This design was run with modified .lib files in place of the original ASAP7 PDK's. Gate delays, capacitances and power were changed (see the excerpt below), so these are not the results of the original ASAP7. The PDK's .lef, .gds and wire RC files are unchanged.

$ cat src/rtl/uart_tx_arb.sv
// Two-requester byte arbiter feeding a 4-entry FIFO that drives a UART transmitter
// start/acknowledge handshake. Define UART_TX_ARB_RR_EN for round-robin arbitration.
module uart_tx_arb #(
    parameter logic [15:0] ACK_TIMEOUT = 16'd65535
) (
    input  logic       clk,
    input  logic       rst,
    input  logic       req0_valid,
    input  logic [7:0] req0_data,
    output logic       req0_ready,
    input  logic       req1_valid,
    input  logic [7:0] req1_data,
    output logic       req1_ready,
    output logic [7:0] txData,
    output logic       txStart,
    input  logic       clrTxStartBit,
    input  logic       err_clr,
    output logic       tx_err,
    output logic [2:0] fifo_count,
    output logic       fifo_empty,
    output logic       fifo_full
);

    typedef enum logic {
        S_IDLE = 1'b0,
        S_ACK  = 1'b1
    } state_t;

    state_t      state_q, state_d;
    logic [7:0]  mem_q [4];
    logic [1:0]  wr_ptr_q, wr_ptr_d;
    logic [1:0]  rd_ptr_q, rd_ptr_d;
    logic [2:0]  count_q, count_d;
    logic [15:0] cnt_q, cnt_d;
    logic        tx_start_q, tx_start_d;
    logic [7:0]  tx_data_q, tx_data_d;
    logic        tx_err_q, tx_err_d;

    logic        grant0_s, grant1_s;
    logic        full_s;
    logic        push_s, pop_s, timeout_s;
    logic [7:0]  push_data_s;

`ifdef UART_TX_ARB_RR_EN
    // rr_q set means requester 1 wins the next contended cycle.
    logic        rr_q, rr_d;

    // Round-robin grant: contention is resolved by the favour bit.
    always_comb begin
        grant0_s = req0_valid & (~req1_valid | ~rr_q);
        grant1_s = req1_valid & (~req0_valid | rr_q);
    end

    // Favour the requester that did not win the last accepted push.
    always_comb begin
        rr_d = rr_q;
        if (req0_valid && req0_ready) begin
            rr_d = 1'b1;
        end else if (req1_valid && req1_ready) begin
            rr_d = 1'b0;
        end else begin
            rr_d = rr_q;
        end
    end
`else
    // Fixed priority grant: requester 0 always wins.
    always_comb begin
        grant0_s = req0_valid;
        grant1_s = req1_valid & ~req0_valid;
    end
`endif

    assign full_s     = (count_q == 3'd4);
    assign req0_ready = grant0_s & ~full_s;
    assign req1_ready = grant1_s & ~full_s;
    assign push_s     = (req0_valid & req0_ready) | (req1_valid & req1_ready);

    // Select the byte of whichever requester holds the grant.
    always_comb begin
        if (grant0_s) begin
            push_data_s = req0_data;
        end else begin
            push_data_s = req1_data;
        end
    end

    // Transmitter handshake FSM; ack is checked before timeout so a late ack still counts.
    always_comb begin
        state_d    = state_q;
        cnt_d      = cnt_q;
        tx_start_d = tx_start_q;
        tx_data_d  = tx_data_q;
        pop_s      = 1'b0;
        timeout_s  = 1'b0;
        case (state_q)
            S_IDLE: begin
                if (count_q != 3'd0) begin
                    state_d    = S_ACK;
                    tx_start_d = 1'b1;
                    tx_data_d  = mem_q[rd_ptr_q];
                    cnt_d      = 16'd0;
                end else begin
                    tx_start_d = 1'b0;
                end
            end
            S_ACK: begin
                if (clrTxStartBit) begin
                    pop_s      = 1'b1;
                    tx_start_d = 1'b0;
                    state_d    = S_IDLE;
                    cnt_d      = 16'd0;
                end else if (cnt_q >= (ACK_TIMEOUT - 16'd1)) begin
                    pop_s      = 1'b1;
                    timeout_s  = 1'b1;
                    tx_start_d = 1'b0;
                    state_d    = S_IDLE;
                    cnt_d      = 16'd0;
                end else begin
                    cnt_d = cnt_q + 16'd1;
                end
            end
            default: begin
                state_d    = S_IDLE;
                tx_start_d = 1'b0;
                cnt_d      = 16'd0;
            end
        endcase
    end

    // Sticky error: a timeout in the same cycle overrides a clear request.
    always_comb begin
        if (timeout_s) begin
            tx_err_d = 1'b1;
        end else if (err_clr) begin
            tx_err_d = 1'b0;
        end else begin
            tx_err_d = tx_err_q;
        end
    end

    // FIFO pointer and occupancy bookkeeping.
    always_comb begin
        if (push_s) begin
            wr_ptr_d = wr_ptr_q + 2'd1;
        end else begin
            wr_ptr_d = wr_ptr_q;
        end
        if (pop_s) begin
            rd_ptr_d = rd_ptr_q + 2'd1;
        end else begin
            rd_ptr_d = rd_ptr_q;
        end
        case ({push_s, pop_s})
            2'b10:   count_d = count_q + 3'd1;
            2'b01:   count_d = count_q - 3'd1;
            default: count_d = count_q;
        endcase
    end

    // State register with synchronous active-low reset.
    always_ff @(posedge clk) begin
        if (!rst) begin
            state_q    <= S_IDLE;
            wr_ptr_q   <= 2'd0;
            rd_ptr_q   <= 2'd0;
            count_q    <= 3'd0;
            cnt_q      <= 16'd0;
            tx_start_q <= 1'b0;
            tx_data_q  <= 8'h00;
            tx_err_q   <= 1'b0;
            for (int i = 0; i < 4; i++) begin
                mem_q[i] <= 8'h00;
            end
`ifdef UART_TX_ARB_RR_EN
            rr_q       <= 1'b0;
`endif
        end else begin
            state_q    <= state_d;
            wr_ptr_q   <= wr_ptr_d;
            rd_ptr_q   <= rd_ptr_d;
            count_q    <= count_d;
            cnt_q      <= cnt_d;
            tx_start_q <= tx_start_d;
            tx_data_q  <= tx_data_d;
            tx_err_q   <= tx_err_d;
            if (push_s) begin
                mem_q[wr_ptr_q] <= push_data_s;
            end
`ifdef UART_TX_ARB_RR_EN
            rr_q       <= rr_d;
`endif
        end
    end

    assign txStart    = tx_start_q;
    assign txData     = tx_data_q;
    assign tx_err     = tx_err_q;
    assign fifo_count = count_q;
    assign fifo_empty = (count_q == 3'd0);
    assign fifo_full  = full_s;

endmodule
$ cat config.mk
export PLATFORM = asap7
export DESIGN_NAME = uart_tx_arb
export DESIGN_NICKNAME = d
export VERILOG_FILES = /design/src/rtl/uart_tx_arb.sv
export SDC_FILE = /design/constraint.sdc
export NUM_CORES = 1
export LEC_CHECK = 0
export ABC_AREA = 1
export BUFFER_PORTS_ARGS = -buffer_cell BUFx4_ASAP7_75t_R
export CORE_MARGIN = 1.5
export CORE_UTILIZATION = 55
export CORNER = TC
export CTS_CLUSTER_SIZE = 10
export DETAILED_ROUTE_END_ITERATION = 10
export PLACE_DENSITY = 0.77
export SLEW_MARGIN = 20
export SYNTH_ARGS = -nofsm -noshare
export SYNTH_HDL_FRONTEND = slang
export SYNTH_SLANG_ARGS = --single-unit
export TC_NLDM_LIB_FILES = /design/modified/asap7sc7p5t_AO_RVT_TT_nldm_211120.lib /design/modified/asap7sc7p5t_INVBUF_RVT_TT_nldm_220122.lib /design/modified/asap7sc7p5t_OA_RVT_TT_nldm_211120.lib /design/modified/asap7sc7p5t_SIMPLE_RVT_TT_nldm_211120.lib /design/modified/asap7sc7p5t_SEQ_RVT_TT_nldm_220123.lib
$ cat constraint.sdc
# times in ps, capacitances in fF
create_clock -name clk -period 590 [get_ports clk]
set_input_delay 118 -clock clk [delete_from_list [all_inputs] [get_ports clk]]
set_output_delay 118 -clock clk [all_outputs]
set_load 1 [all_outputs]
$ cat asap7_excerpts/config.mk
# Excerpt of asap7/config.mk
# A value set with ?= is a default, which the design's own settings replace.
export DONT_USE_CELLS          = *x1p*_ASAP7* *xp*_ASAP7*
export DONT_USE_CELLS          += SDF* ICG*
export PLACE_DENSITY ?= 0.60
export MIN_ROUTING_LAYER       ?= M2
export MIN_CLK_ROUTING_LAYER   ?= M4
export MAX_ROUTING_LAYER       ?= M7
$ cat asap7_excerpts/tech.lef
# Excerpt of asap7/lef/asap7_tech_1x_201209.lef
LAYER M2
  TYPE ROUTING ;
  DIRECTION HORIZONTAL ;
  WIDTH 0.018 ;
  PITCH 0.045 0.036 ;
END M2
LAYER M3
  TYPE ROUTING ;
  DIRECTION VERTICAL ;
  PITCH 0.036 ;
  WIDTH 0.018 ;
END M3
LAYER M4
  TYPE ROUTING ;
  DIRECTION HORIZONTAL ;
  PITCH 0.048 ;
  WIDTH 0.024 ;
END M4
LAYER M5
  TYPE ROUTING ;
  DIRECTION VERTICAL ;
  PITCH 0.048 ;
  WIDTH 0.024 ;
END M5
LAYER M6
  TYPE ROUTING ;
  DIRECTION HORIZONTAL ;
  PITCH 0.064 ;
  WIDTH 0.032 ;
END M6
LAYER M7
  TYPE ROUTING ;
  DIRECTION VERTICAL ;
  PITCH 0.064 ;
  WIDTH 0.032 ;
  TYPE ROUTING ;
  DIRECTION VERTICAL ;
END M7
# Excerpt of asap7/lef/asap7sc7p5t_28_R_1x_220121a.lef
SITE asap7sc7p5t
  CLASS CORE ;
  SIZE 0.054 BY 0.270 ;
END asap7sc7p5t
$ cat asap7_excerpts/setRC.tcl
# Excerpt of asap7/setRC.tcl
# kohm/um and fF/um, for estimates until the routed wires are extracted.
set_layer_rc -layer M2 -resistance 4.62311E-02 -capacitance 1.84542E-01
set_layer_rc -layer M3 -resistance 3.63251E-02 -capacitance 1.53955E-01
set_layer_rc -layer M4 -resistance 2.03083E-02 -capacitance 1.89434E-01
set_layer_rc -layer M5 -resistance 1.93005E-02 -capacitance 1.71593E-01
set_layer_rc -layer M6 -resistance 1.18619E-02 -capacitance 1.76146E-01
set_layer_rc -layer M7 -resistance 1.25311E-02 -capacitance 1.47030E-01
set_wire_rc -signal -resistance 3.23151E-02 -capacitance 1.73323E-01
set_wire_rc -clock -resistance 5.13971E-02 -capacitance 1.44549E-01
$ cat asap7_excerpts/modified/cells.lib
/* modified .lib (not the original values) */
/* An excerpt, not the whole library; the values are the modified ones that the flow read. Cells:
   for some kinds of gate, the type with the most instances after synthesis (run 1). It also covers
   part of the worst setup path after synthesis (run 1). Delay tables are given for some arcs of
   that path, cut to the rows and columns near its slews and loads. Further tables are examples,
   with their first few index points only. All files have the units and conditions of the first.
   Everything else is left out. */
/* /design/modified/asap7sc7p5t_AO_RVT_TT_nldm_211120.lib (modified) */
library (asap7sc7p5t_AO_RVT_TT_nldm_211120) {
  delay_model : table_lookup;
  capacitive_load_unit (1,ff);
  leakage_power_unit : "1pW";
  time_unit : "1ps";
  voltage_unit : "1V";
  input_threshold_pct_fall : 50;
  input_threshold_pct_rise : 50;
  nom_voltage : 0.7;
  output_threshold_pct_fall : 50;
  output_threshold_pct_rise : 50;
  slew_lower_threshold_pct_fall : 10;
  slew_lower_threshold_pct_rise : 10;
  slew_upper_threshold_pct_fall : 90;
  slew_upper_threshold_pct_rise : 90;
  lu_table_template (delay_template_7x7_x1) {
    variable_1 : input_net_transition;
    variable_2 : total_output_net_capacitance;
  }
  power_lut_template (power_template_7x7_x1) {
    variable_1 : input_transition_time;
    variable_2 : total_output_net_capacitance;
  }
  cell (AO21x1_ASAP7_75t_R) {
    area : 0.08748;
    leakage_power () {
      value : 64.3065;
    }
    pin (Y) {
      direction : output;
      function : "(A1 * A2) + (B)";
      timing () {
        related_pin : "A1";
        timing_sense : positive_unate;
        timing_type : combinational;
        cell_rise (delay_template_7x7_x1) {
          index_1 ("5, 10, 20");
          index_2 ("0.72, 1.44");
          values ( \
            "28.2719, 33.8209", \
            "30.1505, 35.6968", \
            "33.6012, 39.1534" \
          );
        }
      }
      internal_power () {
        related_pin : "B";
        when : "(!A1 * !A2)";
        rise_power (power_template_7x7_x1) {
          index_1 ("5, 10, 20");
          index_2 ("0.72, 1.44");
          values ( \
            "0.0636754, 0.0662294", \
            "0.0610546, 0.0634643", \
            "0.0584867, 0.0605176" \
          );
        }
      }
    }
    pin (A1) {
      direction : input;
      capacitance : 0.683911;
    }
    pin (A2) {
      direction : input;
      capacitance : 0.701125;
    }
    pin (B) {
      direction : input;
      capacitance : 0.702007;
    }
  }
}
/* /design/modified/asap7sc7p5t_INVBUF_RVT_TT_nldm_220122.lib (modified) */
library (asap7sc7p5t_INVBUF_RVT_TT_nldm_211120) {
  lu_table_template (delay_template_7x7_x1) {
    variable_1 : input_net_transition;
    variable_2 : total_output_net_capacitance;
  }
  cell (BUFx2_ASAP7_75t_R) {
    area : 0.0729;
    leakage_power () {
      value : 98.2267;
    }
    pin (Y) {
      direction : output;
      function : "A";
      timing () {
        related_pin : "A";
        timing_sense : positive_unate;
        timing_type : combinational;
        cell_fall (delay_template_7x7_x1) {
          index_1 ("5, 10");
          index_2 ("5.76, 11.52");
          values ( \
            "29.1907, 39.74", \
            "31.052, 41.6018" \
          );
        }
      }
    }
    pin (A) {
      direction : input;
      capacitance : 0.646478;
    }
  }
  cell (INVx1_ASAP7_75t_R) {
    area : 0.04374;
    leakage_power () {
      value : 43.485;
    }
    pin (Y) {
      direction : output;
      function : "!A";
      timing () {
        related_pin : "A";
        timing_sense : negative_unate;
        timing_type : combinational;
        cell_rise (delay_template_7x7_x1) {
          index_1 ("40, 80, 160");
          index_2 ("5.76, 11.52");
          values ( \
            "39.1627, 61.2627", \
            "53.2332, 76.3941", \
            "73.2754, 103.978" \
          );
        }
      }
    }
    pin (A) {
      direction : input;
      capacitance : 0.830704;
    }
  }
}
/* /design/modified/asap7sc7p5t_OA_RVT_TT_nldm_211120.lib (modified) */
library (asap7sc7p5t_OA_RVT_TT_nldm_211120) {
  lu_table_template (delay_template_7x7_x1) {
    variable_1 : input_net_transition;
    variable_2 : total_output_net_capacitance;
  }
  power_lut_template (power_template_7x7_x1) {
    variable_1 : input_transition_time;
    variable_2 : total_output_net_capacitance;
  }
  cell (OAI22x1_ASAP7_75t_R) {
    area : 0.1458;
    leakage_power () {
      value : 144.274;
    }
    pin (Y) {
      direction : output;
      function : "(!A1 * !A2) + (!B1 * !B2)";
      timing () {
        related_pin : "A1";
        timing_sense : negative_unate;
        timing_type : combinational;
        cell_rise (delay_template_7x7_x1) {
          index_1 ("5, 10");
          index_2 ("0.72, 1.44");
          values ( \
            "13.9375, 17.9275", \
            "15.619, 19.6208" \
          );
        }
      }
      internal_power () {
        related_pin : "B2";
        when : "(!A1 * A2 * !B1)";
        rise_power (power_template_7x7_x1) {
          index_1 ("5, 10");
          index_2 ("0.72, 1.44");
          values ( \
            "0.28716, 0.287787", \
            "0.282614, 0.282724" \
          );
        }
      }
    }
    pin (A1) {
      direction : input;
      capacitance : 1.45557;
    }
    pin (A2) {
      direction : input;
      capacitance : 1.64315;
    }
    pin (B1) {
      direction : input;
      capacitance : 1.3311;
    }
    pin (B2) {
      direction : input;
      capacitance : 1.52563;
    }
  }
}
/* /design/modified/asap7sc7p5t_SIMPLE_RVT_TT_nldm_211120.lib (modified) */
library (asap7sc7p5t_SIMPLE_RVT_TT_nldm_211120) {
  lu_table_template (delay_template_7x7_x1) {
    variable_1 : input_net_transition;
    variable_2 : total_output_net_capacitance;
  }
  cell (AND2x2_ASAP7_75t_R) {
    area : 0.08748;
    leakage_power () {
      value : 103.352;
    }
    pin (Y) {
      direction : output;
      function : "(A * B)";
    }
    pin (A) {
      direction : input;
      capacitance : 0.507492;
    }
    pin (B) {
      direction : input;
      capacitance : 0.552638;
    }
  }
  cell (AND3x1_ASAP7_75t_R) {
    area : 0.08748;
    pin (Y) {
      direction : output;
      function : "(A * B * C)";
      timing () {
        related_pin : "B";
        timing_sense : positive_unate;
        timing_type : combinational;
        cell_rise (delay_template_7x7_x1) {
          index_1 ("80, 160");
          index_2 ("0.72, 1.44");
          values ( \
            "36.8148, 40.7631", \
            "44.9548, 49.1129" \
          );
        }
      }
    }
    pin (A) {
      direction : input;
      capacitance : 0.619243;
    }
    pin (B) {
      direction : input;
      capacitance : 0.580666;
    }
    pin (C) {
      direction : input;
      capacitance : 0.579904;
    }
  }
  cell (NAND2x1_ASAP7_75t_R) {
    area : 0.08748;
    leakage_power () {
      value : 76.6378;
    }
    pin (Y) {
      direction : output;
      function : "(!A) + (!B)";
      timing () {
        related_pin : "A";
        timing_sense : negative_unate;
        timing_type : combinational;
        cell_rise (delay_template_7x7_x1) {
          index_1 ("5, 10, 20");
          index_2 ("0.72, 1.44, 2.88");
          values ( \
            "13.9053, 17.8773, 25.6246", \
            "16.2039, 20.3064, 28.0277", \
            "21.1059, 25.131, 32.9481" \
          );
        }
      }
    }
    pin (A) {
      direction : input;
      capacitance : 1.37635;
    }
    pin (B) {
      direction : input;
      capacitance : 1.37656;
    }
  }
  cell (NOR2x1_ASAP7_75t_R) {
    area : 0.08748;
    leakage_power () {
      value : 46.7758;
    }
    pin (Y) {
      direction : output;
      function : "(!A * !B)";
      timing () {
        related_pin : "A";
        timing_sense : negative_unate;
        timing_type : combinational;
        cell_rise (delay_template_7x7_x1) {
          index_1 ("5, 10, 20");
          index_2 ("0.72, 1.44, 2.88");
          values ( \
            "10.2557, 13.356, 19.4637", \
            "11.9173, 15.042, 21.1814", \
            "14.5553, 18.0323, 24.2046" \
          );
        }
      }
    }
    pin (A) {
      direction : input;
      capacitance : 1.08147;
    }
    pin (B) {
      direction : input;
      capacitance : 1.09855;
    }
  }
  cell (OR3x1_ASAP7_75t_R) {
    area : 0.08748;
    leakage_power () {
      value : 53.3447;
    }
    pin (Y) {
      direction : output;
      function : "(A) + (B) + (C)";
      timing () {
        related_pin : "A";
        timing_sense : positive_unate;
        timing_type : combinational;
        cell_rise (delay_template_7x7_x1) {
          index_1 ("5, 10, 20");
          index_2 ("0.72, 1.44");
          values ( \
            "11.5751, 14.2375", \
            "13.0329, 15.6904", \
            "15.5342, 18.1981" \
          );
        }
      }
    }
    pin (A) {
      direction : input;
      capacitance : 0.609254;
    }
    pin (B) {
      direction : input;
      capacitance : 0.569654;
    }
    pin (C) {
      direction : input;
      capacitance : 0.569948;
    }
  }
  cell (XNOR2x2_ASAP7_75t_R) {
    area : 0.16038;
    leakage_power () {
      value : 224.71;
    }
    pin (Y) {
      direction : output;
      function : "(A * B) + (!A * !B)";
      timing () {
        related_pin : "A";
        timing_sense : positive_unate;
        timing_type : combinational;
        when : "B";
        cell_rise (delay_template_7x7_x1) {
          index_1 ("5, 10, 20");
          index_2 ("1.44, 2.88, 5.76");
          values ( \
            "23.2379, 27.1596, 33.8944", \
            "24.4631, 28.3843, 35.1205", \
            "26.8487, 30.757, 37.4681" \
          );
        }
      }
    }
    pin (A) {
      direction : input;
      capacitance : 1.18664;
    }
    pin (B) {
      direction : input;
      capacitance : 1.14722;
    }
  }
}
/* /design/modified/asap7sc7p5t_SEQ_RVT_TT_nldm_220123.lib (modified) */
library (asap7sc7p5t_SEQ_RVT_TT_nldm_220123) {
  lu_table_template (delay_template_7x7) {
    variable_1 : input_net_transition;
    variable_2 : total_output_net_capacitance;
  }
  power_lut_template (passive_power_template_7x1) {
    variable_1 : input_transition_time;
  }
  cell (DFFHQNx1_ASAP7_75t_R) {
    area : 0.2916;
    leakage_power () {
      value : 176.897;
    }
    pin (QN) {
      direction : output;
      function : "IQN";
      timing () {
        related_pin : "CLK";
        timing_sense : non_unate;
        timing_type : rising_edge;
        cell_rise (delay_template_7x7) {
          index_1 ("5, 10, 20");
          index_2 ("0.72, 1.44");
          values ( \
            "51.1053, 56.4168", \
            "52.9863, 58.3038", \
            "56.5379, 61.8568" \
          );
        }
      }
    }
    pin (CLK) {
      direction : input;
      capacitance : 0.659883;
      internal_power () {
        when : "(!D * !QN)";
        fall_power (passive_power_template_7x1) {
          index_1 ("5, 10");
          values ( \
            "0.464808, 0.462028" \
          );
        }
      }
    }
    pin (D) {
      direction : input;
      capacitance : 0.776763;
    }
    ff (IQN,IQNN) {
      clocked_on : "CLK";
      next_state : "!D";
    }
  }
}
Results with the modified .lib:
The excerpt's cells in the synthesized netlist (run 1):

Instances and area
* DFFHQNx1: number 66, area of all instances 19.246 um^2
* INVx1: number 45, area of all instances 1.968 um^2
* AO21x1: number 36, area of all instances 3.149 um^2
* NOR2x1: number 34, area of all instances 2.974 um^2
* OAI22x1: number 24, area of all instances 3.499 um^2
* AND2x2: number 20, area of all instances 1.750 um^2
* AND3x1: number 18, area of all instances 1.575 um^2
* OR3x1: number 18, area of all instances 1.575 um^2
* NAND2x1: number 17, area of all instances 1.487 um^2
* BUFx2: number 16, area of all instances 1.166 um^2
* XNOR2x2: number 3, area of all instances 0.481 um^2
* other types (16): number 76, area of all instances 8.850 um^2
* all cells: number 373, area of all instances 47.720 um^2

Slew, load and delay along the worst setup path after synthesis (run 1):

No wires, ideal clock.

* path type: input port to output port
* input arrival: 118.0 ps

Arcs
* BUFx2: arc A->Y, edges fall->fall, input slew 0.0 ps, fanout 10, output load 9.98 fF, cell delay 35.0 ps
* INVx1: arc A->Y, edges fall->rise, input slew 40.8 ps, fanout 9, output load 9.37 fF, cell delay 53.3 ps
* AND3x1: arc B->Y, edges rise->rise, input slew 84.4 ps, fanout 1, output load 1.00 fF, cell delay 38.8 ps

* arrival: 245.1 ps
* required time: 472.0 ps
* path slack: 226.9 ps

Results with the modified .lib:
==> summary.txt, run 1 <==
Final count of pins violating max slew: 0
Worst hold-check path type: flip-flop to flip-flop
Slew at the pin closest to its max-slew limit: 202 ps
Global placer's final weighted congestion: 0.516
Worst setup skew after layout: 7.95 ps
Share of final-layout standard cells stronger than drive strength 1: 28.7%
Number of gates resized after cts: 0
Fraction of registers with async set or reset after synthesis: 0%
Total routing usage reported by global routing: 6.48%
Hold Fails Final Rpt: 0
Fill cell total of the finished layout: 475
Total negative slack: 0 ps
TritonCTS clock tree: built
Type of origin of the critical path: flip-flop
CTS Sinks: 66
Count leader, synth: DFFHQNx1_ASAP7_75t_R
Nets in the synthesized netlist: 395
Number of antenna diodes: 0
Die Ht: 12.3 um
Comb pwr share: 33.3%
Post-route minimum period: 432 ps
Part of the power in the clock network: 24.0%
Setup Slack @ Placement: 129 ps
Cell chain of the critical path: INVx3 > OR3x2 > OA21x2 > NAND2x2 > OR3x1 > NAND2x2 > OAI22x1
Total wire length after detailed routing: 775 um
H-tree lvl count: 3
Commonest cells in the synthesized netlist: DFFHQNx1_ASAP7_75t_R, INVx1_ASAP7_75t_R, AO21x1_ASAP7_75t_R
Crit path DAT: 487 ps
Setup repair after global routing missed its margin: false
Post-layout net count: 422
CP max-delay cell: DFFHQNx1_ASAP7_75t_R
Number of maximum-capacitance constraint violations: 0
Wire length per cell after detailed routing: 1.64 um
Number of global-route vias before repair: 2,857
Post-route DRC violation count: 0
Clk Latency, worst-skew pair: 76 ps
Wire length of the first global-routing pass: 1.28 mm
Number of rows created at floorplan: 34
Number of port buffers: 38
Dominant register cell in the synthesized netlist: DFFHQNx1_ASAP7_75t_R
Most common cell on crit path: NAND2x2_ASAP7_75t_R
Clock slew seen by the registers of the worst setup and hold paths: 44 ps
Proportion of power drawn by flip-flops and latches: 42.7%
IR Drop Worst-Case VDD: 1.92 mV
Type of destination of the critical path: flip-flop
CTS root buf: BUFx2_ASAP7_75t_R
Maximum frequency from static timing analysis: 2.32 GHz
M2 layer usage reported by global route: 15.0%
Post-DR vias/cell: 6.37
Internal: 189 uW
Ratio of total power to cell area: 6270 mW/mm^2
Category of the most critical setup path: flip-flop to flip-flop
Routed Antenna Nets: 0
Top area cells in the synthesized netlist: DFFHQNx1_ASAP7_75t_R, OAI22x1_ASAP7_75t_R, AO21x1_ASAP7_75t_R
Part of the Yosys area used for sequential elements: 40.3%
Pre-Repair DR Iteration Count: 3
Most heavily used metal layer in global routing: M2
Syn Inst Count: 373
Largest stage delay, worst path: 81 ps
Iter 0 DRT Violations: 83
Netlist area before placement: 47.7 sq um
Switching part of the total: 42.8%
CP Data Required Time: 645 ps
Clock buffer count from CTS: 9
Highest net fanout along the worst path: 11
Area of the die: 152 sq um
Total leakage power: 0.0332 uW
Post-CTS Hold Fix Bufs: 0
Core area: 85.3 sq um
Area Overhead vs Synth: 10.1%
M3 Use GR: 11.7%
Status: completed
Placed wire-length estimate after detailed placement: 593 um
Count of boundary I/O pins: 39
Die Wd: 12.3 um
M4 global-route usage: 2.82%
Count of different cell masters after synthesis: 27
Largest net degree at the start of global routing: 19
Clock buffer depth: 2
GRT Residual Overflow: 0
Setup Viol. Count Final: 0
Final WS setup: 158 ps
Synthesis-stage register bit count: 66
Share of the synthesized area in the top cell type: 40.3%
Share of the clock period used by the worst path: 73.2%
Net switching power of the design: 141 uW
Post-CTS Setup Bufs: 0
Initial core utilization: 56.0%
Total vias in the final route: 3,005
Rel. slew slack: 36.8%
Average cell area after synthesis: 0.128 sq um
Dominant cell type by area after synthesis: DFFHQNx1_ASAP7_75t_R
Synth Warn #: 1
[power by group through the flow]
stage | logic [uW] | clock network [uW] | registers (uW)
global route | 116 | 83.8 | 142
detailed placement | 111 | 0 | 146
CTS | 111 | 79.2 | 141
global placement | 110 | 0 | 146
finish | 110 | 79.0 | 141
floorplan | 91.2 | 0 | 143
[per-layer routing]
layer / vias to the layer above / wire (um)
M1: 1274 / -
M2: 1595 / 338
M3: 117 / 336
M4: 19 / 77
M5: 0 / 22
M6: 0 / 0
M7: - / 0
[final timing paths]
check / from / end / slack (ps) / depth (start not counted)
max: fifo_count[0] / mem_q[0][1] / 158 / 7
min: mem_q[1][7] / mem_q[1][7] / 63 / 1
max reg2reg: fifo_count[0] / mem_q[0][1] / 158 / 7
min reg2reg: mem_q[1][7] / mem_q[1][7] / 63 / 1
[layout by cell type, fill, tap and decap left out, types with 2 or more instances in the layout]
master                synthesis  layout
INVx1_ASAP7_75t_R            45      45
OAI22x1_ASAP7_75t_R          24      24
INVx3_ASAP7_75t_R             2       2
OR3x2_ASAP7_75t_R             2       2
BUFx4f_ASAP7_75t_R            0       2
BUFx2_ASAP7_75t_R            16       9
AO21x1_ASAP7_75t_R           36      36
AND3x1_ASAP7_75t_R           18      18
OAI21x1_ASAP7_75t_R          14      14
AND2x2_ASAP7_75t_R           20      20
OR3x1_ASAP7_75t_R            18      18
BUFx4_ASAP7_75t_R             0      39
INVx2_ASAP7_75t_R             0       3
NOR3x1_ASAP7_75t_R            5       5
OA21x2_ASAP7_75t_R           15      15
OR2x2_ASAP7_75t_R            12      12
NAND2x2_ASAP7_75t_R           3       3
AOI21x1_ASAP7_75t_R          10      10
NOR2x1_ASAP7_75t_R           34      34
DFFHQNx1_ASAP7_75t_R         66      66
BUFx3_ASAP7_75t_R             3       2
NAND2x1_ASAP7_75t_R          17      17
XNOR2x2_ASAP7_75t_R           3       3
XOR2x2_ASAP7_75t_R            2       2
[through the flow]
stage                     util [%]  area [sq um]  hold WS (ps)  total power, uW  std cells
after floorplan                  -          47.7          62.8              234        373
after global placement        60.3          51.4          64.8              256        457
after detailed placement      60.3          51.4          64.5              257        457
after CTS                     61.6          52.6          63.5              331        472
after global routing          61.6          52.6          65.7              342        472
final                         61.6          52.6          63.5              330        472
[logic make-up after synthesis]
| kind of cell | Yosys count | synth area share [%] |
|---|---|---|
| AOI/OAI and AO/OA | 100 | 23.3 |
| buffers and inverters | 71 | 9.38 |
| xor gates and xnor gates | 5 | 1.68 |
| DFF | 66 | 40.3 |
| and+or+nand+nor | 131 | 25.4 |
[flip-flops by register name, indices dropped and copies added, names as in the netlist]
| signal | cells |
|---|---|
| cnt_q | 16 |
| txStart | 1 |
| rd_ptr_q | 2 |
| state_q | 1 |
| txData | 8 |
| mem_q | 32 |
| wr_ptr_q | 2 |
| tx_err | 1 |
| fifo_count | 3 |
[layout make-up]
type | instances | area (sq um) | share of cell area, %
Clock inverter | 3 | 0.175 | 0.333
Multi-Input combinational cell | 236 | 24.0 | 45.7
Clock buffer | 12 | 0.991 | 1.89
Timing Repair Buffer | 40 | 4.05 | 7.71
Inverter | 47 | 2.11 | 4.02
Tap cell | 68 | 1.98 | 3.77
Sequential cell | 66 | 19.2 | 36.6
[critical path: cells and delay by family, from the launching register on]
family                 cells  cell delay [ps]
DFF                        1               81
AOI/OAI and AO/OA          2               84
buffers and inverters      1               17
and+or+nand+nor            4              222
No activity file was read; power rests on OpenSTA's default activity.
==> run 2: changes to the inputs <==
- clock period: 590 -> 430 ps (I/O delays scaled with it)
Results with the modified .lib:
==> summary.txt, run 2 (synthesis results as in run 1) <==
Post-layout net count: 429 (+1.7%)
Internal: 272 uW (+44%)
Number of rows created at floorplan: 34 (unchanged)
Highest net fanout along the worst path: 9 (-2)
Most heavily used metal layer in global routing: M2
Pre-Repair DR Iteration Count: 3 (unchanged)
Clock buffer count from CTS: 9 (unchanged)
Post-route minimum period: 373 ps (-59.0 ps)
Global placer's final weighted congestion: 0.523 (+1.2%)
Total leakage power: 0.0345 uW (+3.9%)
Most common cell after layout, fill and taps aside: DFFHQNx1_ASAP7_75t_R
CP Data Required Time: 492 ps (-153 ps)
Largest net degree at the start of global routing: 18 (-1)
CTS root buf: BUFx2_ASAP7_75t_R
Most frequent cells in the layout: DFFHQNx1_ASAP7_75t_R, INVx1_ASAP7_75t_R, BUFx4_ASAP7_75t_R, AO21x1_ASAP7_75t_R, NOR2x1_ASAP7_75t_R
Post-CTS Setup Bufs: 0 (unchanged)
Placed wire-length estimate after detailed placement: 583 um (-1.7%)
Net switching power of the design: 208 uW (+47%)
Clock slew seen by the registers of the worst setup and hold paths: 52 ps (+8 ps)
Post-CTS Hold Fix Bufs: 0 (unchanged)
Cell chain of the critical path: OR2x2 > OR2x2 > OR2x2 > NOR2x1 > OAI21x1 > AND3x1 > BUFx3 > AND3x1
Type of destination of the critical path: flip-flop
H-tree lvl count: 3 (unchanged)
Ratio of total power to cell area: 8960 mW/mm^2 (+43%)
Routed Antenna Nets: 0 (unchanged)
Die Wd: 12.3 um (unchanged)
Wire length of the first global-routing pass: 1.28 mm (-0.39%)
Final WS setup: 57.1 ps (-101 ps)
Post-route DRC violation count: 0 (unchanged)
Setup repair after global routing missed its margin: false
Most common cell on crit path: OR2x2_ASAP7_75t_R
Rel. slew slack: 57.6% (+21 points)
Slew at the pin closest to its max-slew limit: 136 ps (-66.7 ps)
IR Drop Worst-Case VDD: 2.59 mV (+35%)
Setup Viol. Count Final: 0 (unchanged)
TritonCTS clock tree: built
Status: completed
Number of port buffers: 38 (unchanged)
Post-DR vias/cell: 6.25 (-1.8%)
Area Overhead vs Synth: 12.3%
Total wire length after detailed routing: 763 um (-1.5%)
Critical path depth: 8 (+1)
Maximum frequency from static timing analysis: 2.68 GHz (+16%)
Clk Latency, worst-skew pair: 79 ps (+3 ps)
Setup Slack @ Placement: 67.0 ps (-62.2 ps)
Number of global-route vias before repair: 2,821 (-1.3%)
Type of origin of the critical path: flip-flop
Instance count along the most critical hold path: 3 (+2)
GRT Residual Overflow: 0 (unchanged)
Share of the clock period used by the worst path: 86.7% (+14 points)
Register ranked first by flip-flop count: mem_q
Total negative slack: 0 ps (unchanged)
Cells on worst reg2reg path: 8 (+1)
CTS Sinks: 66 (unchanged)
Switching part of the total: 43.3% (+0.46 points)
Largest stage delay, worst path: 85 ps (+3 ps)
Number of flip-flops under the largest register name: 32 (unchanged)
Hold Fails Final Rpt: 0 (unchanged)
Initial core utilization: 56.0% (unchanged)
Die Ht: 12.3 um (unchanged)
CP max-delay cell: DFFHQNx1_ASAP7_75t_R
Count of boundary I/O pins: 39 (unchanged)
Total routing usage reported by global routing: 6.39% (-0.095 points)
Share of final-layout standard cells stronger than drive strength 1: 30.1% (+1.4 points)
Buffers & Inverters on Critical Path: 1 (unchanged)
Core area: 85.3 sq um (unchanged)
Worst hold-check path type: primary input to flip-flop
Number of gates resized after cts: 0 (unchanged)
Proportion of power drawn by flip-flops and latches: 39.8% (-2.9 points)
Worst setup skew after layout: 8.88 ps (+0.923 ps)
Comb pwr share: 32.9% (-0.4 points)
M2 layer usage reported by global route: 15.3% (+0.33 points)
M3 Use GR: 11.2% (-0.48 points)
Clock buffer depth: 2 (unchanged)
Area of the die: 152 sq um (unchanged)
Iter 0 DRT Violations: 37 (-55%)
Crit path DAT: 435 ps (-52 ps)
Number of antenna diodes: 0 (unchanged)
Category of the most critical setup path: flip-flop to flip-flop
Total vias in the final route: 3,001 (-0.13%)
Final count of pins violating max slew: 0 (unchanged)
Number of maximum-capacitance constraint violations: 0 (unchanged)
Gate family responsible for the most delay along the worst path: simple AND/OR/NAND/NOR gates
M4 global-route usage: 2.87% (+0.053 points)
Part of the power in the clock network: 27.4% (+3.4 points)
Wire length per cell after detailed routing: 1.59 um (-3.2%)
## run 2: worst paths after layout
check | start | slack, ps | end
setup / recovery | cnt_q[8] | 57 | cnt_q[4]
hold / removal | err_clr | 45 | tx_err
setup reg to reg | cnt_q[8] | 57 | cnt_q[4]
hold reg to reg | mem_q[1][7] | 64 | mem_q[1][7]
## run 2: cell type report
class,instances,area (sq um)
clock buffer,11,1.09
fill,445,31.7
inverter,47,2.11
tap,68,1.98
clock inverter,5,0.423
sequential,66,19.2
timing repair buffer,47,4.72
multi-input combinational,236,24.0
## run 2: power by group through the flow
| stage | clock network, uW | registers [uW] | logic, uW |
|---|---|---|---|
| floorplan | 0 | 196 | 125 |
| global placement | 0 | 198 | 158 |
| detailed placement | 0 | 198 | 159 |
| CTS | 132 | 191 | 159 |
| global route | 138 | 193 | 166 |
| finish | 131 | 191 | 158 |
## run 2: metrics by stage
step	cell area, sq um	hold WS, ps	cells	util, %	power (uW)
floorplan	47.7	62.8	373	-	321
global placement	52.1	64.7	464	61.1	356
detailed placement	52.1	65.0	464	61.1	357
CTS	53.6	42.5	480	62.8	483
global route	53.6	40.0	480	62.8	497
finish	53.6	44.7	480	62.8	480
## run 2: per-layer routing
metal / wire length [um] / part of all wire [%] / vias up
M7: 0 / 0 / -
M6: 0 / 0 / 0
M5: 17 / 2.2 / 0
M4: 72 / 9.4 / 17
M3: 329 / 43 / 119
M2: 344 / 45 / 1576
M1: - / - / 1289
## run 2: tightest hold or removal path, cell delays in order
cell and delay (ps):
BUFx4_ASAP7_75t_R 21, NOR2x1_ASAP7_75t_R 9, OA21x2_ASAP7_75t_R 31
==> run 3: changes to the inputs <==
- GPL_TIMING_DRIVEN: unset -> 1
- RECOVER_POWER: unset -> 50
Results with the modified .lib:
==> summary.txt, run 3 (synthesis results as in run 1) <==
Status: completed
Wire length of the first global-routing pass: 1.28 mm (unchanged)
H-tree lvl count: 3 (unchanged)
Pre-Repair DR Iteration Count: 3 (unchanged)
Clk Latency, worst-skew pair: 79 ps (about the same)
Number of port buffers: 38 (unchanged)
CP Data Required Time: 489 ps (-3 ps)
Crit path DAT: 433 ps (-2 ps)
Post-layout net count: 429 (unchanged)
Area post-placement: 52.1 sq um (unchanged)
Clock buffer depth: 2 (unchanged)
Wire length per cell after detailed routing: 1.59 um (unchanged)
Cell chain of the critical path: INVx3 > OR3x2 > OA21x2 > NAND2x1 > OR3x1 > NAND2x2 > OAI22x1
CP max-delay cell: DFFHQNx1_ASAP7_75t_R
Number of global-route vias before repair: 2,821 (unchanged)
FF+latch area: 19.2 sq um (unchanged)
Final count of pins violating max slew: 0 (unchanged)
Detail Route M3 WL: 329 um (unchanged)
Gate family responsible for the most delay along the worst path: simple AND/OR/NAND/NOR gates
Number of antenna diodes: 0 (unchanged)
Largest stage delay, worst path: 83 ps (-2 ps)
Total routing usage reported by global routing: 6.39% (unchanged)
Total negative slack: 0 ps (unchanged)
Slew at the pin closest to its max-slew limit: 136 ps (-0.0000916 ps)
Clock slew seen by the registers of the worst setup and hold paths: 51 ps (-2 ps)
Comb pwr share: 32.8% (about the same)
Area Overhead vs Synth: 12.1%
GRT Residual Overflow: 0 (unchanged)
Net switching power of the design: 207 uW (-0.14%)
Buffers & Inverters on Critical Path: 1 (unchanged)
Total leakage power: 0.0344 uW (-0.20%)
Part of the power in the clock network: 27.4% (about the same)
Count of boundary I/O pins: 39 (unchanged)
Post-CTS Hold Fix Bufs: 0 (unchanged)
Total wire length after detailed routing: 763 um (unchanged)
Register ranked first by flip-flop count: mem_q
Maximum frequency from static timing analysis: 2.67 GHz (-0.31%)
Hold Fails Final Rpt: 0 (unchanged)
CTS Sinks: 66 (unchanged)
Core area: 85.3 sq um (unchanged)
IR Drop Worst-Case VDD: 2.58 mV (about the same)
Die Ht: 12.3 um (unchanged)
Post-CTS Setup Bufs: 0 (unchanged)
R2R Path Start: fifo_count[1]
Area of the die: 152 sq um (unchanged)
CTS root buf: BUFx2_ASAP7_75t_R
Proportion of power drawn by flip-flops and latches: 39.8% (about the same)
Clock buffer count from CTS: 9 (unchanged)
Post-route DRC violation count: 0 (unchanged)
Global placer's final weighted congestion: 0.523 (unchanged)
Setup Viol. Count Final: 0 (unchanged)
Post-route minimum period: 374 ps (+1.16 ps)
TritonCTS clock tree: built
Launch point of the worst path: fifo_count[1]
Worst hold-check path type: primary input to flip-flop
Area used by multi-input combinational logic: 23.9 sq um (-0.24%)
Summed area of non-filler cells in the final layout: 53.5 sq um (-0.14%)
Placed wire-length estimate after detailed placement: 583 um (unchanged)
Share of the clock period used by the worst path: 87.0% (+0.27 points)
Number of gates resized after cts: 0 (unchanged)
Die Wd: 12.3 um (unchanged)
Post-DR vias/cell: 6.26 (+0.20%)
Number of flip-flops under the largest register name: 32 (unchanged)
Number of maximum-capacitance constraint violations: 0 (unchanged)
Most common cell after layout, fill and taps aside: DFFHQNx1_ASAP7_75t_R
Fill cell total of the finished layout: 446 (+0.22%)
Setup repair after global routing missed its margin: false
Type of destination of the critical path: flip-flop
Routed Antenna Nets: 0 (unchanged)
WL M4: 71 um (-1.4%)
Ratio of total power to cell area: 8970 mW/mm^2 (about the same)
Internal reg-to-reg setup slack: 56 ps (about the same)
Type of origin of the critical path: flip-flop
Largest net degree at the start of global routing: 18 (unchanged)
Iter 0 DRT Violations: 38 (+2.7%)
Rel. slew slack: 57.6% (unchanged)
Highest net fanout along the worst path: 11 (+2)
M2 Routed Length: 344 um (unchanged)
Share of final-layout standard cells stronger than drive strength 1: 29.9% (-0.24 points)
Internal: 272 uW (about the same)
Number of rows created at floorplan: 34 (unchanged)
Category of the most critical setup path: flip-flop to flip-flop
Most frequent cells in the layout: DFFHQNx1_ASAP7_75t_R, INVx1_ASAP7_75t_R, BUFx4_ASAP7_75t_R, AO21x1_ASAP7_75t_R, NOR2x1_ASAP7_75t_R
Total vias in the final route: 3,007 (+0.20%)
Worst setup skew after layout: 8.88 ps (+0.00593 ps)
Initial core utilization: 56.0% (unchanged)
Hold Crit Start: rst
Switching part of the total: 43.2% (about the same)
Worst hold slack: 44.4 ps (-0.243 ps)
[run 3: changes by cell type in the layout (fill, tap and decap cells not counted)]
cell | before | now
NAND2x2_ASAP7_75t_R | 3 | 2
BUFx2_ASAP7_75t_R | 9 | 10
NAND2x1_ASAP7_75t_R | 17 | 18
BUFx3_ASAP7_75t_R | 8 | 7
[run 3: cell type report]
| type | count | area share (%) |
|---|---|---|
| repair buffers | 47 | 8.80 |
| well taps | 68 | 3.71 |
| clock buffers | 11 | 2.04 |
| multi-input cells | 236 | 44.7 |
| clock inverters | 5 | 0.790 |
| inverters | 47 | 3.95 |
| flip-flops and latches | 66 | 36.0 |
[run 3: metal layers]
metal	GRT usage, %	share of wire [%]
M2	15.3	45
M3	11.2	43
M4	2.87	9.3
M5	2.14	2.2
M6	0	0
M7	0	0
[run 3: worst paths after layout]
| check | endpoint | depth (start not counted) |
|---|---|---|
| worst min-delay path | state_q | 2 |
| worst max-delay path | mem_q[0][1] | 7 |
| worst max register to register | mem_q[0][1] | 7 |
| worst min register to register | mem_q[1][7] | 1 |
[run 3: power groups by stage]
stage	Combinational, uW	Clock, uW	Sequential [uW]
detailed placement	159	0	198
floorplan	125	0	196
global placement	158	0	198
global route	166	138	193
finish	157	131	191
CTS	159	132	191
[run 3: stage by stage]
stage	total power, uW	std cells	utilization (%)	setup slack, ps
after global routing	496	480	62.8	39.3
final	480	480	62.8	56.0
after floorplan	321	373	-	78.2
after CTS	483	480	62.8	61.5
after detailed placement	357	464	61.1	67.0
after global placement	356	464	61.1	68.9
